[config.mk]
export PLATFORM = asap7
export DESIGN_NAME = memory_unload
export DESIGN_NICKNAME = d
export VERILOG_FILES = /design/src/rtl/memory_unload.sv
export SDC_FILE = /design/constraint.sdc
export NUM_CORES = 1
export LEC_CHECK = 0
export ABC_AREA = 1
export BUFFER_PORTS_ARGS = -buffer_cell BUFx2_ASAP7_75t_R
export CORE_ASPECT_RATIO = 1.1
export CORE_MARGIN = 1
export CORE_UTILIZATION = 45
export CORNER = WC
export DETAILED_ROUTE_END_ITERATION = 6
export GPL_ROUTABILITY_DRIVEN = 0
export GPL_TIMING_DRIVEN = 1
export HOLD_SLACK_MARGIN = 12.0
export PLACE_DENSITY = 0.68
export SYNTH_ARGS = -nofsm -noshare
export SYNTH_HDL_FRONTEND = slang
export SYNTH_SLANG_ARGS = --single-unit
[constraint.sdc]
# times in ps, capacitances in fF
create_clock -name clk -period 840 [get_ports clk]
set_input_delay 42 -clock clk [delete_from_list [all_inputs] [get_ports clk]]
set_output_delay 42 -clock clk [all_outputs]
set_load 1 [all_outputs]
[src/rtl/memory_unload.sv]
// Parallel-to-serial unloader: captures a K-word array in one cycle and streams
// the words out on a valid/ready interface, word 0 first. All state moves on negedge clk.
module memory_unload #(
  parameter int N = 23,
  parameter int M = 8,
  parameter int L = N + M + 1,
  parameter int K = 16
) (
  input  logic                   clk,
  input  logic                   reset_unload,
  input  logic                   start_unload,
  input  logic [L*K-1:0]         Arr_in,
  input  logic                   ready_out,
  output logic [L-1:0]           out,
  output logic                   valid_out,
  output logic                   busy,
  output logic                   done,
  output logic [$clog2(K)-1:0]   index
);

  localparam int IW = $clog2(K);
  localparam logic [IW-1:0] LAST = IW'(K - 1);

  // Handshake: a word moves on a negedge where valid_out=1 and ready_out=1;
  // while ready_out=0, out/index/valid_out hold so nothing is dropped or repeated.
  typedef enum logic [1:0] {IDLE, SEND, FINISH} state_t;

  state_t          state, state_n;
  logic [L-1:0]    shadow [K];
  logic [L-1:0]    out_n;
  logic [IW-1:0]   index_n;
  logic [IW-1:0]   index_inc;
  logic            valid_n, busy_n, done_n, load;

  assign index_inc = index + 1'b1;

  always_comb begin
    state_n = state;
    out_n   = out;
    index_n = index;
    valid_n = valid_out;
    busy_n  = busy;
    done_n  = 1'b0;
    load    = 1'b0;
    case (state)
      IDLE: begin
        out_n   = '0;
        index_n = '0;
        valid_n = 1'b0;
        busy_n  = 1'b0;
        if (start_unload) begin
          load    = 1'b1;
          out_n   = Arr_in[L-1:0];
          valid_n = 1'b1;
          busy_n  = 1'b1;
          state_n = SEND;
        end
      end
      SEND: begin
        if (ready_out) begin
          if (index == LAST) begin
            // Last word accepted: out returns to 0 alongside valid_out.
            out_n   = '0;
            index_n = '0;
            valid_n = 1'b0;
            busy_n  = 1'b0;
            done_n  = 1'b1;
            state_n = FINISH;
          end else begin
            index_n = index_inc;
            out_n   = shadow[index_inc];
          end
        end
      end
      FINISH: begin
        out_n   = '0;
        index_n = '0;
        valid_n = 1'b0;
        busy_n  = 1'b0;
        state_n = IDLE;
      end
      default: state_n = IDLE;
    endcase
  end

  always_ff @(negedge clk) begin
    if (!reset_unload) begin
      state     <= IDLE;
      out       <= '0;
      index     <= '0;
      valid_out <= 1'b0;
      busy      <= 1'b0;
      done      <= 1'b0;
    end else begin
      state     <= state_n;
      out       <= out_n;
      index     <= index_n;
      valid_out <= valid_n;
      busy      <= busy_n;
      done      <= done_n;
    end
  end

  // Shadow copy decouples the stream from later changes on Arr_in.
  always_ff @(negedge clk) begin
    if (!reset_unload) begin
      for (int i = 0; i < K; i++) shadow[i] <= '0;
    end else if (load) begin
      for (int i = 0; i < K; i++) shadow[i] <= Arr_in[i*L +: L];
    end
  end

endmodule

Word level (Yosys, flattened, before mapping)
Memories as Yosys holds them, arrays and structs flattened.
Index checks and enable logic that the tools add are counted.
Widths: inputs -> output; s select.
{"block": "totals", "inputBits": 516, "out_inout_bits": 39, "n_memories": 1, "register_bits": 40, "mem_bits_rw": 512}
{"memory": "shadow", "words": 16, "word_bits": 32, "read_ports": 1, "rd_clocked_by_memory_dff": 0, "write_ports": 16, "line": "29", "text": "logic [L-1:0] shadow [K];"}
{"block": "classes", "bitwise": 16, "eq_ne": 6, "n_addsub": 1, "reduce_logical": 9, "muxes": 37}
{"op": "$mux 32", "count": 19}
{"op": "$pmux 32 s3", "count": 1}
{"op": "$or 1x1->1", "count": 16}
{"op": "$mux 1", "count": 9}
{"op": "$reduce_and 3->1", "count": 3}
{"op": "$mux 4", "count": 2}
{"op": "$pmux 4 s2", "count": 1}
{"op": "$mux 2", "count": 3}
{"op": "$ne 2x2->1 const B", "count": 3}
{"op": "$add 4x1->4 const B", "count": 1}
{"op": "$eq 4x4->1 const B", "count": 1}
{"op": "$pmux 2 s2", "count": 1}
{"op": "$reduce_and 2->1", "count": 2}
{"op": "$pmux 1 s3", "count": 1}
{"op": "$reduce_bool 3->1", "count": 1}
{"op": "$eq 2x1->1 const B", "count": 1}
{"op": "$eq 2x2->1 const B", "count": 1}
{"op": "$logic_not 2->1", "count": 1}
{"op": "$reduce_bool 2->1", "count": 1}
{"op": "$reduce_or 2->1", "count": 1}

Longest topological paths before layout
Gate-level depths: netlist of the first run.
{"block": "depth", "depth_word": 6, "mapped_depth": 10, "mapped_depth_nobuf": 8}

==> results_dict.tcl, run 1 <==
set metrics [dict create \
    cts_hold_buf 0 \
    seq_area_frac_synth 0.431 \
    clk_latency_ps 145 \
    tns_ps 0 \
    wl_m4_um 1150 \
    die_w_um 29.5 \
    vdd_drop_max_uv 3040 \
    grt_pass1_wl_um 15100 \
    power.density_mw_per_mm2 3390 \
    place_hpwl_um 7820 \
    drtAntennaViolNets 0 \
    hold_violations 0 \
    yosys.area_share.simple 0.0959 \
    crit_family "flip-flops" \
    power_frac_clock 0.349 \
    clockBufferDepth 3 \
    m3_length_um 4790 \
    cts_resized 0 \
    p_comb_frac 0.165 \
    p_int_uw 1060 \
    setup_violations 0 \
    synth_compound_area_frac 0.352 \
    drc 0 \
    grt_max_degree 121 \
    start_kind "flop" \
    synth_xor_area_frac 0.00129 \
    required_ps 798 \
    drtIter0Drc 442 \
    diodes 0 \
    drt-total-wl_um 10400 \
    syn-instance-count 2839 \
    maxUsedRoutingLayer "M6" \
    crit_chain "INVx4 > BUFx2" \
    grt_pass1_vias 24900 \
    yosys.area_share.adder 0 \
    dr.pass1.iters 6 \
    hp-class "flop to flop" \
    synth_comb_area_leader "compound AO/OA/AOI/OAI gates" \
    slew-limit-headroom 0.165 \
    maxSlewViolCount 0 \
    final_common_cell "INVx1" \
    avgSynthCellArea_um2 0.131 \
    critical-path-slowest-cell "DFFLQNx3" \
    boundaryPins 555 \
    p_seq_frac 0.486 \
    grt_setup_unrepaired "false" \
    htree_num_levels 2 \
    ys_async_sr_fraction 0 \
    yosys_warnings 1 \
    critPathMaxStageDelay_ps 146 \
    swShare 0.266 \
    drive_gt1_frac 0.247 \
    path_max_fanout 6 \
    port_buffers 554 \
    worstPathBufferInverterCount 2 \
    cts_tree "built" \
    arrival_ps 785 \
    area_growth_pct 14.2 \
    cts.sinks 552 \
    ys_types 25 \
    numCtsBuffers 34 \
    final_cell_mix "INVx1 (615), BUFx2 (568), DFFLQNx1 (550)" \
    holdWs_ps 113 \
    syn_area_um2 373 \
    vias 27100 \
    worst_pin_slew_ps 267 \
    drv_cap 0 \
    path_clk_slew_ps 23 \
    num_rows 111 \
    cts_setup_buffers 0 \
    synth_seq_cells 552 \
    wl_per_cell_um 2.91 \
    avgViaCountPerCell 7.60 \
    crit_type "flop to output pin" \
    final.setup_skew_ps 12.4 \
    dieHeight_um 32.2 \
    track_usage 0.128 \
    power_leakage_uw 4.89 \
    die_area_um2 949 \
    root_buffer "BUFx8" \
    synth_flop_cell "DFFLQNx1" \
    crit_path_end_kind "output pin" \
    core-area_um2 822 \
    switching_power_uw 385 \
    start_util 0.454 \
    drt-m2-wl_um 4010 \
    status "finished, final reports clean" \
    nNetsFinal 3784 \
    gr-total-overflow 0 \
    syn_nets 3355 \
]
-- worst paths after layout --
| check | from | endpoint | slack, ps | cells after the start |
|---|---|---|---|---|
| worst max-delay path | index[1] | index[1] | 13 | 2 |
| worst min-delay path | shadow[2][23] | shadow[2][23] | 113 | 2 |
| worst max register to register | index[0] | out[24] | 166 | 8 |
| worst min register to register | shadow[2][23] | shadow[2][23] | 113 | 2 |
-- per-stage QoR --
step | setup slack [ps] | cell area (um^2) | std cells | total power (uW) | util
floorplan | 119 | 373 | 2839 | 893 | -
finish | 13.3 | 426 | 3571 | 1450 | 0.519
global route | 0.172 | 426 | 3571 | 1480 | 0.519
detailed placement | 44.2 | 411 | 3509 | 957 | 0.500
global placement | 51.5 | 411 | 3509 | 955 | 0.500
CTS | 9.16 | 426 | 3570 | 1450 | 0.518
-- cell usage after synthesis, drive strengths merged, types with 3 or more instances --
library cell | number | share of area
INV | 622 | 0.073
DFFLQN | 552 | 0.43
AO22 | 513 | 0.18
BUF | 220 | 0.046
NAND2 | 185 | 0.043
OAI21 | 174 | 0.054
NOR2 | 164 | 0.039
AOI21 | 143 | 0.045
OA21 | 118 | 0.032
OAI22 | 93 | 0.036
NOR3 | 26 | 0.012
AO21 | 15 | 0.0035
AND2 | 5 | 0.0012
AND3 | 3 | 0.00070
-- tightest hold or removal path, stage by stage, from the launching register on --
cell      delay (ps)
DFFLQNx1          87
INVx1             16
AO22x1            31
-- sequential cells by signal, indices dropped and copies added, names as in the netlist --
name,count
state,2
index,4
shadow,512
out,32
done,1
busy,1
-- cells by family (layout without fill, tap and decap cells) --
logic type,Yosys count,in the layout
xor gates and xnor gates,3,3
DFF,552,552
buffers and inverters,842,1296
AOI/OAI and AO/OA,1058,1058
and+or+nand+nor,384,384
-- per-layer routing --
| metal | GRT usage | vias up |
|---|---|---|
| M4 | 0.0388 | 342 |
| M1 | - | 10300 |
| M5 | 0.0319 | 6 |
| M3 | 0.250 | 1795 |
| M2 | 0.307 | 14700 |
| M7 | 0 | - |
| M6 | 0 | 0 |
-- cell type report --
class / count / area [um^2]
fillers: 4089 / 396
clock inverters: 10 / 1.44
multi-input cells: 1445 / 168
clock buffers: 51 / 13.7
flip-flops and latches: 552 / 161
inverters: 622 / 27.4
well taps: 278 / 8.11
repair buffers: 613 / 46.9
-- power groups by stage --
stage          sequential [uW]  combinational, uW  clock (uW)
3_5_place_dp               721                236           0
5_1_grt                    705                251         527
3_3_place_gp               721                234           0
2_1_floorplan              718                175           0
4_1_cts                    703                237         508
6_report                   703                238         506
(Power assumes the default switching activity.)
==> run 2: changes to the inputs <==
--- a/config.mk
+++ b/config.mk
@@ -5,7 +5,7 @@
 export SDC_FILE = /design/constraint.sdc
 export NUM_CORES = 1
 export LEC_CHECK = 0
-export ABC_AREA = 1
+export ABC_AREA = 0
 export BUFFER_PORTS_ARGS = -buffer_cell BUFx2_ASAP7_75t_R
 export CORE_ASPECT_RATIO = 1.1
 export CORE_MARGIN = 1
@@ -15,7 +15,7 @@
 export GPL_ROUTABILITY_DRIVEN = 0
 export GPL_TIMING_DRIVEN = 1
 export HOLD_SLACK_MARGIN = 12.0
-export PLACE_DENSITY = 0.68
+export PLACE_DENSITY = 0.69
 export SYNTH_ARGS = -nofsm -noshare
 export SYNTH_HDL_FRONTEND = slang
 export SYNTH_SLANG_ARGS = --single-unit
==> run 2 against run 1 <==
Against the previous run:
- sequential share of layout area is 2.7 points higher
- first-iteration DRC count grew 50%
- clock skew increased by 2.8 ps
- utilization shrank 0.36 points
- clock power fell by 11%
- worst hold slack worse by 2.2 ps
- combinational power fell by 30%
- critical endpoint is now index[0]
==> results_dict.tcl, run 2 <==
set metrics [dict create \
    num_rows 108 \
    cp-startpoint "index[0]" \
    ys_async_sr_fraction 0 \
    drc 0 \
    drtIter0Drc 663 \
    final_cell_mix "BUFx2 (585), INVx1 (550), DFFLQNx1 (549)" \
    path_clk_slew_ps 23 \
    yosysTopAreaCell "DFFLQNx1" \
    synth_top_area_frac 0.460 \
    port_buffers 554 \
    clk_latency_ps 162 \
    die_area_um2 893 \
    syn-instance-count 2528 \
    power_leakage_uw 4.46 \
    seq_area_frac_synth 0.460 \
    syn_area_um2 350 \
    fill_cells 3839 \
    root_buffer "BUFx8" \
    path_max_fanout 4 \
    place_hpwl_um 7490 \
    drive_gt1_frac 0.305 \
    dieHeight_um 31.2 \
    crit_path_end_kind "output pin" \
    syn_nets 3044 \
    tns_ps 0 \
    utilization 0.515 \
    setup_violations 0 \
    r2r-start "index[1]" \
    cts_tree "built" \
    synth_seq_cells 552 \
    crit_type "flop to output pin" \
    hp-class "flop to flop" \
    boundaryPins 555 \
    numCtsBuffers 31 \
    grt_pass1_wl_um 14600 \
    p_total_uw 1300 \
    grt_max_degree 88 \
    drtAntennaViolNets 0 \
    grt_setup_unrepaired "false" \
    arrival_ps 773 \
    power.density_mw_per_mm2 3260 \
    wl_per_cell_um 3.15 \
    ys_top_cells_by_count "DFFLQNx1 (552), INVx1 (550), AO22x1 (536)" \
    status "finished, final reports clean" \
    hold_violations 0 \
    ys_types 35 \
    area_growth_pct 13.8 \
    final.setup_skew_ps 15.2 \
    hp-start "shadow[9][12]" \
    top_register "shadow" \
    die_w_um 28.6 \
    avgViaCountPerCell 8.14 \
    track_usage 0.132 \
    diodes 0 \
    final_common_cell "BUFx2" \
    gr-total-overflow 0 \
    vias 26400 \
    nNetsFinal 3462 \
    start_util 0.452 \
    dr.pass1.iters 4 \
    clockBufferDepth 3 \
    start_kind "flop" \
    seq_area_um2 161 \
    cts.sinks 552 \
    grt_pass1_vias 24100 \
    synth_flop_cell "DFFLQNx1" \
    core-area_um2 773 \
    maxSlewViolCount 0 \
    largest_reg_flops 512 \
    htree_num_levels 1 \
    yosys_warnings 1 \
    avgSynthCellArea_um2 0.138 \
    drv_cap 0 \
    drt-total-wl_um 10200 \
    synth_area_leaders "DFFLQNx1 (46%), AO22x1 (20%), INVx1 (6.9%), BUFx2 (3.6%), OA211x2 (3.0%)" \
    required_ps 798 \
    worst_pin_slew_ps 304 \
    slew-limit-headroom 0.0496 \
    vdd_drop_max_uv 2020 \
    yosysMostFrequentCell "DFFLQNx1" \
    top_regs "shadow (512), out (32), index (4)" \
    multiInputGateArea_um2 147 \
]
run 2: cell count changes after synthesis, moves of 44 or more:
cell and delta:
NOR2x1 -157, OAI21x1 -155, AOI21x1 -139, NAND2x1 -119, OAI22x1 -93, OA211x2 +89
OA21x2 -69, INVx1 -66, AO21x1 +65, OR3x1 +44
run 2: cell type report:
cell class              count  share of cell area
clock buffers              51              0.0300
clock inverters             4             0.00172
inverters                 553              0.0609
multi-input cells        1204               0.370
flip-flops and latches    552               0.405
well taps                 271              0.0198
repair buffers            604               0.113
run 2: critical path, cell delays in order (launching register included):
cell and delay, ps:
DFFLQNx3 131, INVx2 22, BUFx2 37
run 2: repair_timing:
action / in CTS / in global routing
gates cloned: 0 / 0
hold buffers: 0 / 0
endpoints found under the setup margin: 1 / 1
setup buffers: 1 / 1
gates resized for setup: 0 / 0
run 2: per-stage QoR:
stage	hold WS (ps)	worst slack, ps	instance area (um^2)	instances
6_report	111	25.4	398	3239
2_1_floorplan	109	76.1	350	2528
3_3_place_gp	111	38.1	385	3182
4_1_cts	111	6.33	398	3238
5_1_grt	113	11.6	398	3239
3_5_place_dp	111	37.3	385	3182
run 2: cell families after synthesis:
| family | Yosys count | synth area share |
|---|---|---|
| DFF | 552 | 0.460 |
| xor gates and xnor gates | 4 | 0.00183 |
| buffers and inverters | 772 | 0.119 |
| and+or+nand+nor | 241 | 0.0629 |
| AOI/OAI and AO/OA | 959 | 0.356 |
run 2: metal layers:
layer,track usage,routed length [um]
M6,0,0
M7,0,0
M3,0.257,4690
M4,0.0464,1290
M5,0.0401,522
M2,0.302,3710
run 2: final timing paths:
kind              slack [ps]  depth (start not counted)       endpoint
setup / recovery          25                          2       index[0]
hold / removal           111                          2  shadow[9][12]
setup reg to reg         109                          8         out[2]
hold reg to reg          111                          2  shadow[9][12]
run 2: power by group:
group | switching, uW | internal (uW)
combinational | 80.5 | 84.3
clock | 216 | 233
sequential | 16.6 | 662
total | 313 | 979
==> run 3: changes to the inputs <==
--- a/config.mk
+++ b/config.mk
@@ -15,6 +15,7 @@
 export GPL_ROUTABILITY_DRIVEN = 0
 export GPL_TIMING_DRIVEN = 1
 export HOLD_SLACK_MARGIN = 12.0
+export MAX_ROUTING_LAYER = M5
 export PLACE_DENSITY = 0.69
 export SYNTH_ARGS = -nofsm -noshare
 export SYNTH_HDL_FRONTEND = slang
==> run 3 against run 2 <==
Against the previous run:
- sequential power about the same
- total power increased by 4.7%
- clock power increased by 14%
- worst setup slack got worse by 12 ps
- sequential share of layout area decreased by 0.26 points
- largest power group unchanged
- via count decreased by 0.94%
- combinational power about the same
- register-to-register slack improved by 36 ps
- sequential cell count unchanged
==> results_dict.tcl, run 3 (synthesis gave the netlist of run 2 again) <==
set metrics [dict create \
    core-area_um2 773 \
    switching_power_uw 321 \
    grt_max_degree 88 \
    p_comb_frac 0.123 \
    gr-total-overflow 0 \
    drive_gt1_frac 0.306 \
    utilization 0.518 \
    largest_reg_flops 512 \
    track_usage 0.172 \
    crit_type "flop to output pin" \
    grt_pass1_wl_um 14600 \
    crit_chain "INVx3 > BUFx2" \
    num_rows 108 \
    r2r-start "index[1]" \
    top_regs "shadow (512), out (32), index (4)" \
    worst-r2r-setup-slack_ps 145 \
    place_hpwl_um 7550 \
    slew-limit-headroom 0.150 \
    boundaryPins 555 \
    drtAntennaViolNets 0 \
    gr-usage-m2 0.306 \
    hold_violations 0 \
    start_util 0.452 \
    tns_ps 0 \
    final_cell_mix "BUFx2 (579), INVx1 (550), DFFLQNx1 (549)" \
    numCtsBuffers 31 \
    grt_pass1_vias 23800 \
    postPlaceCellArea_um2 385 \
    hp-class "flop to flop" \
    multiInputGateArea_um2 147 \
    htree_num_levels 1 \
    path_clk_slew_ps 22 \
    power.density_mw_per_mm2 3390 \
    critPathMaxStageDelay_ps 141 \
    worst_pin_slew_ps 272 \
    start_kind "flop" \
    top_register "shadow" \
    power_leakage_uw 4.52 \
    power_frac_clock 0.376 \
    die_w_um 28.6 \
    crit_path_end_kind "output pin" \
    clk_latency_ps 162 \
    port_buffers 554 \
    worstReg2RegEnd "out[18]" \
    diodes 0 \
    cp-startpoint "index[1]" \
    area_growth_pct 14.6 \
    final.setup_skew_ps 16.0 \
    reg2regPathDepth 6 \
    required_ps 798 \
    seq_area_um2 161 \
    drv_cap 0 \
    setup_violations 0 \
    m4_usage 0.0470 \
    cts.sinks 552 \
    cts_resized 0 \
    cts_tree "built" \
    status "finished, final reports clean" \
    fill_cells 3746 \
    nNetsFinal 3464 \
    final_area_um2 401 \
    drc 0 \
    p_seq_frac 0.501 \
    swShare 0.237 \
    vias 26100 \
    arrival_ps 784 \
    final_common_cell "BUFx2" \
    use_m3 0.255 \
    dr.pass1.iters 4 \
    wl_per_cell_um 3.15 \
    path_max_fanout 7 \
    dieHeight_um 31.2 \
    p_int_uw 1030 \
    critPathCapture "index[1]" \
    maxSlewViolCount 0 \
    drtIter0Drc 596 \
    drt-total-wl_um 10200 \
    vdd_drop_max_uv 2190 \
    grt_setup_unrepaired "false" \
    avgViaCountPerCell 8.05 \
    busiest_layer "M2" \
    critical-path-slowest-cell "DFFLQNx3" \
    die_area_um2 893 \
    clockBufferDepth 3 \
    root_buffer "BUFx8" \
]
[run 3: changes by cell type in the layout (fill, tap and decap cells not counted), sizes merged]
cell  delta
INV      +6
BUF      -1
[run 3: repair_timing]
action,CTS,global route
setup endpoints to repair,0,1
setup buffers,0,2
hold buffers,0,0
[run 3: power groups by stage]
stage               Sequential [uW]  Combinational (uW)  Clock, uW
floorplan                       696                 114          0
global placement                698                 164          0
detailed placement              698                 166          0
CTS                             680                 166        511
global route                    681                 175        529
finish                          680                 167        510
[run 3: metal layers]
metal | vias to the layer above | routed length [um]
M7 | - | 0
M6 | 0 | 0
M5 | 0 | 517
M4 | 394 | 1260
M3 | 1929 | 4630
M2 | 14100 | 3800
M1 | 9725 | -
[run 3: layout make-up]
type,count,share of cell area
sequential,552,0.402
clock buffer,48,0.0348
inverter,553,0.0605
timing repair buffer,606,0.113
clock inverter,10,0.00302
tap,271,0.0197
multi-input combinational,1204,0.367
[run 3: metrics by stage]
step / instances / hold slack, ps / power (uW) / worst slack [ps]
3_5_place_dp: 3184 / 111 / 864 / 62.6
5_1_grt: 3244 / 112 / 1390 / 1.19
6_report: 3244 / 111 / 1360 / 13.7
4_1_cts: 3242 / 111 / 1360 / 6.50
2_1_floorplan: 2528 / 109 / 809 / 76.1
3_3_place_gp: 3184 / 111 / 862 / 69.0
[run 3: critical path: cells and delay by family (launching register included)]
family | cells | cell delay [ps]
buffers and inverters | 2 | 65
DFF | 1 | 141
[run 3: how the worst min path moves through the flow]
| stage | startpoint | to | slack, ps | cells past startpoint |
|---|---|---|---|---|
| after floorplan | shadow[15][4] | shadow[15][4] | 109 | 2 |
| after global placement | shadow[4][20] | shadow[4][20] | 111 | 2 |
| after detailed placement | shadow[12][21] | shadow[12][21] | 111 | 2 |
| after CTS | shadow[12][21] | shadow[12][21] | 111 | 2 |
| after global routing | shadow[7][26] | shadow[7][26] | 112 | 2 |
| final | shadow[3][16] | shadow[3][16] | 111 | 2 |
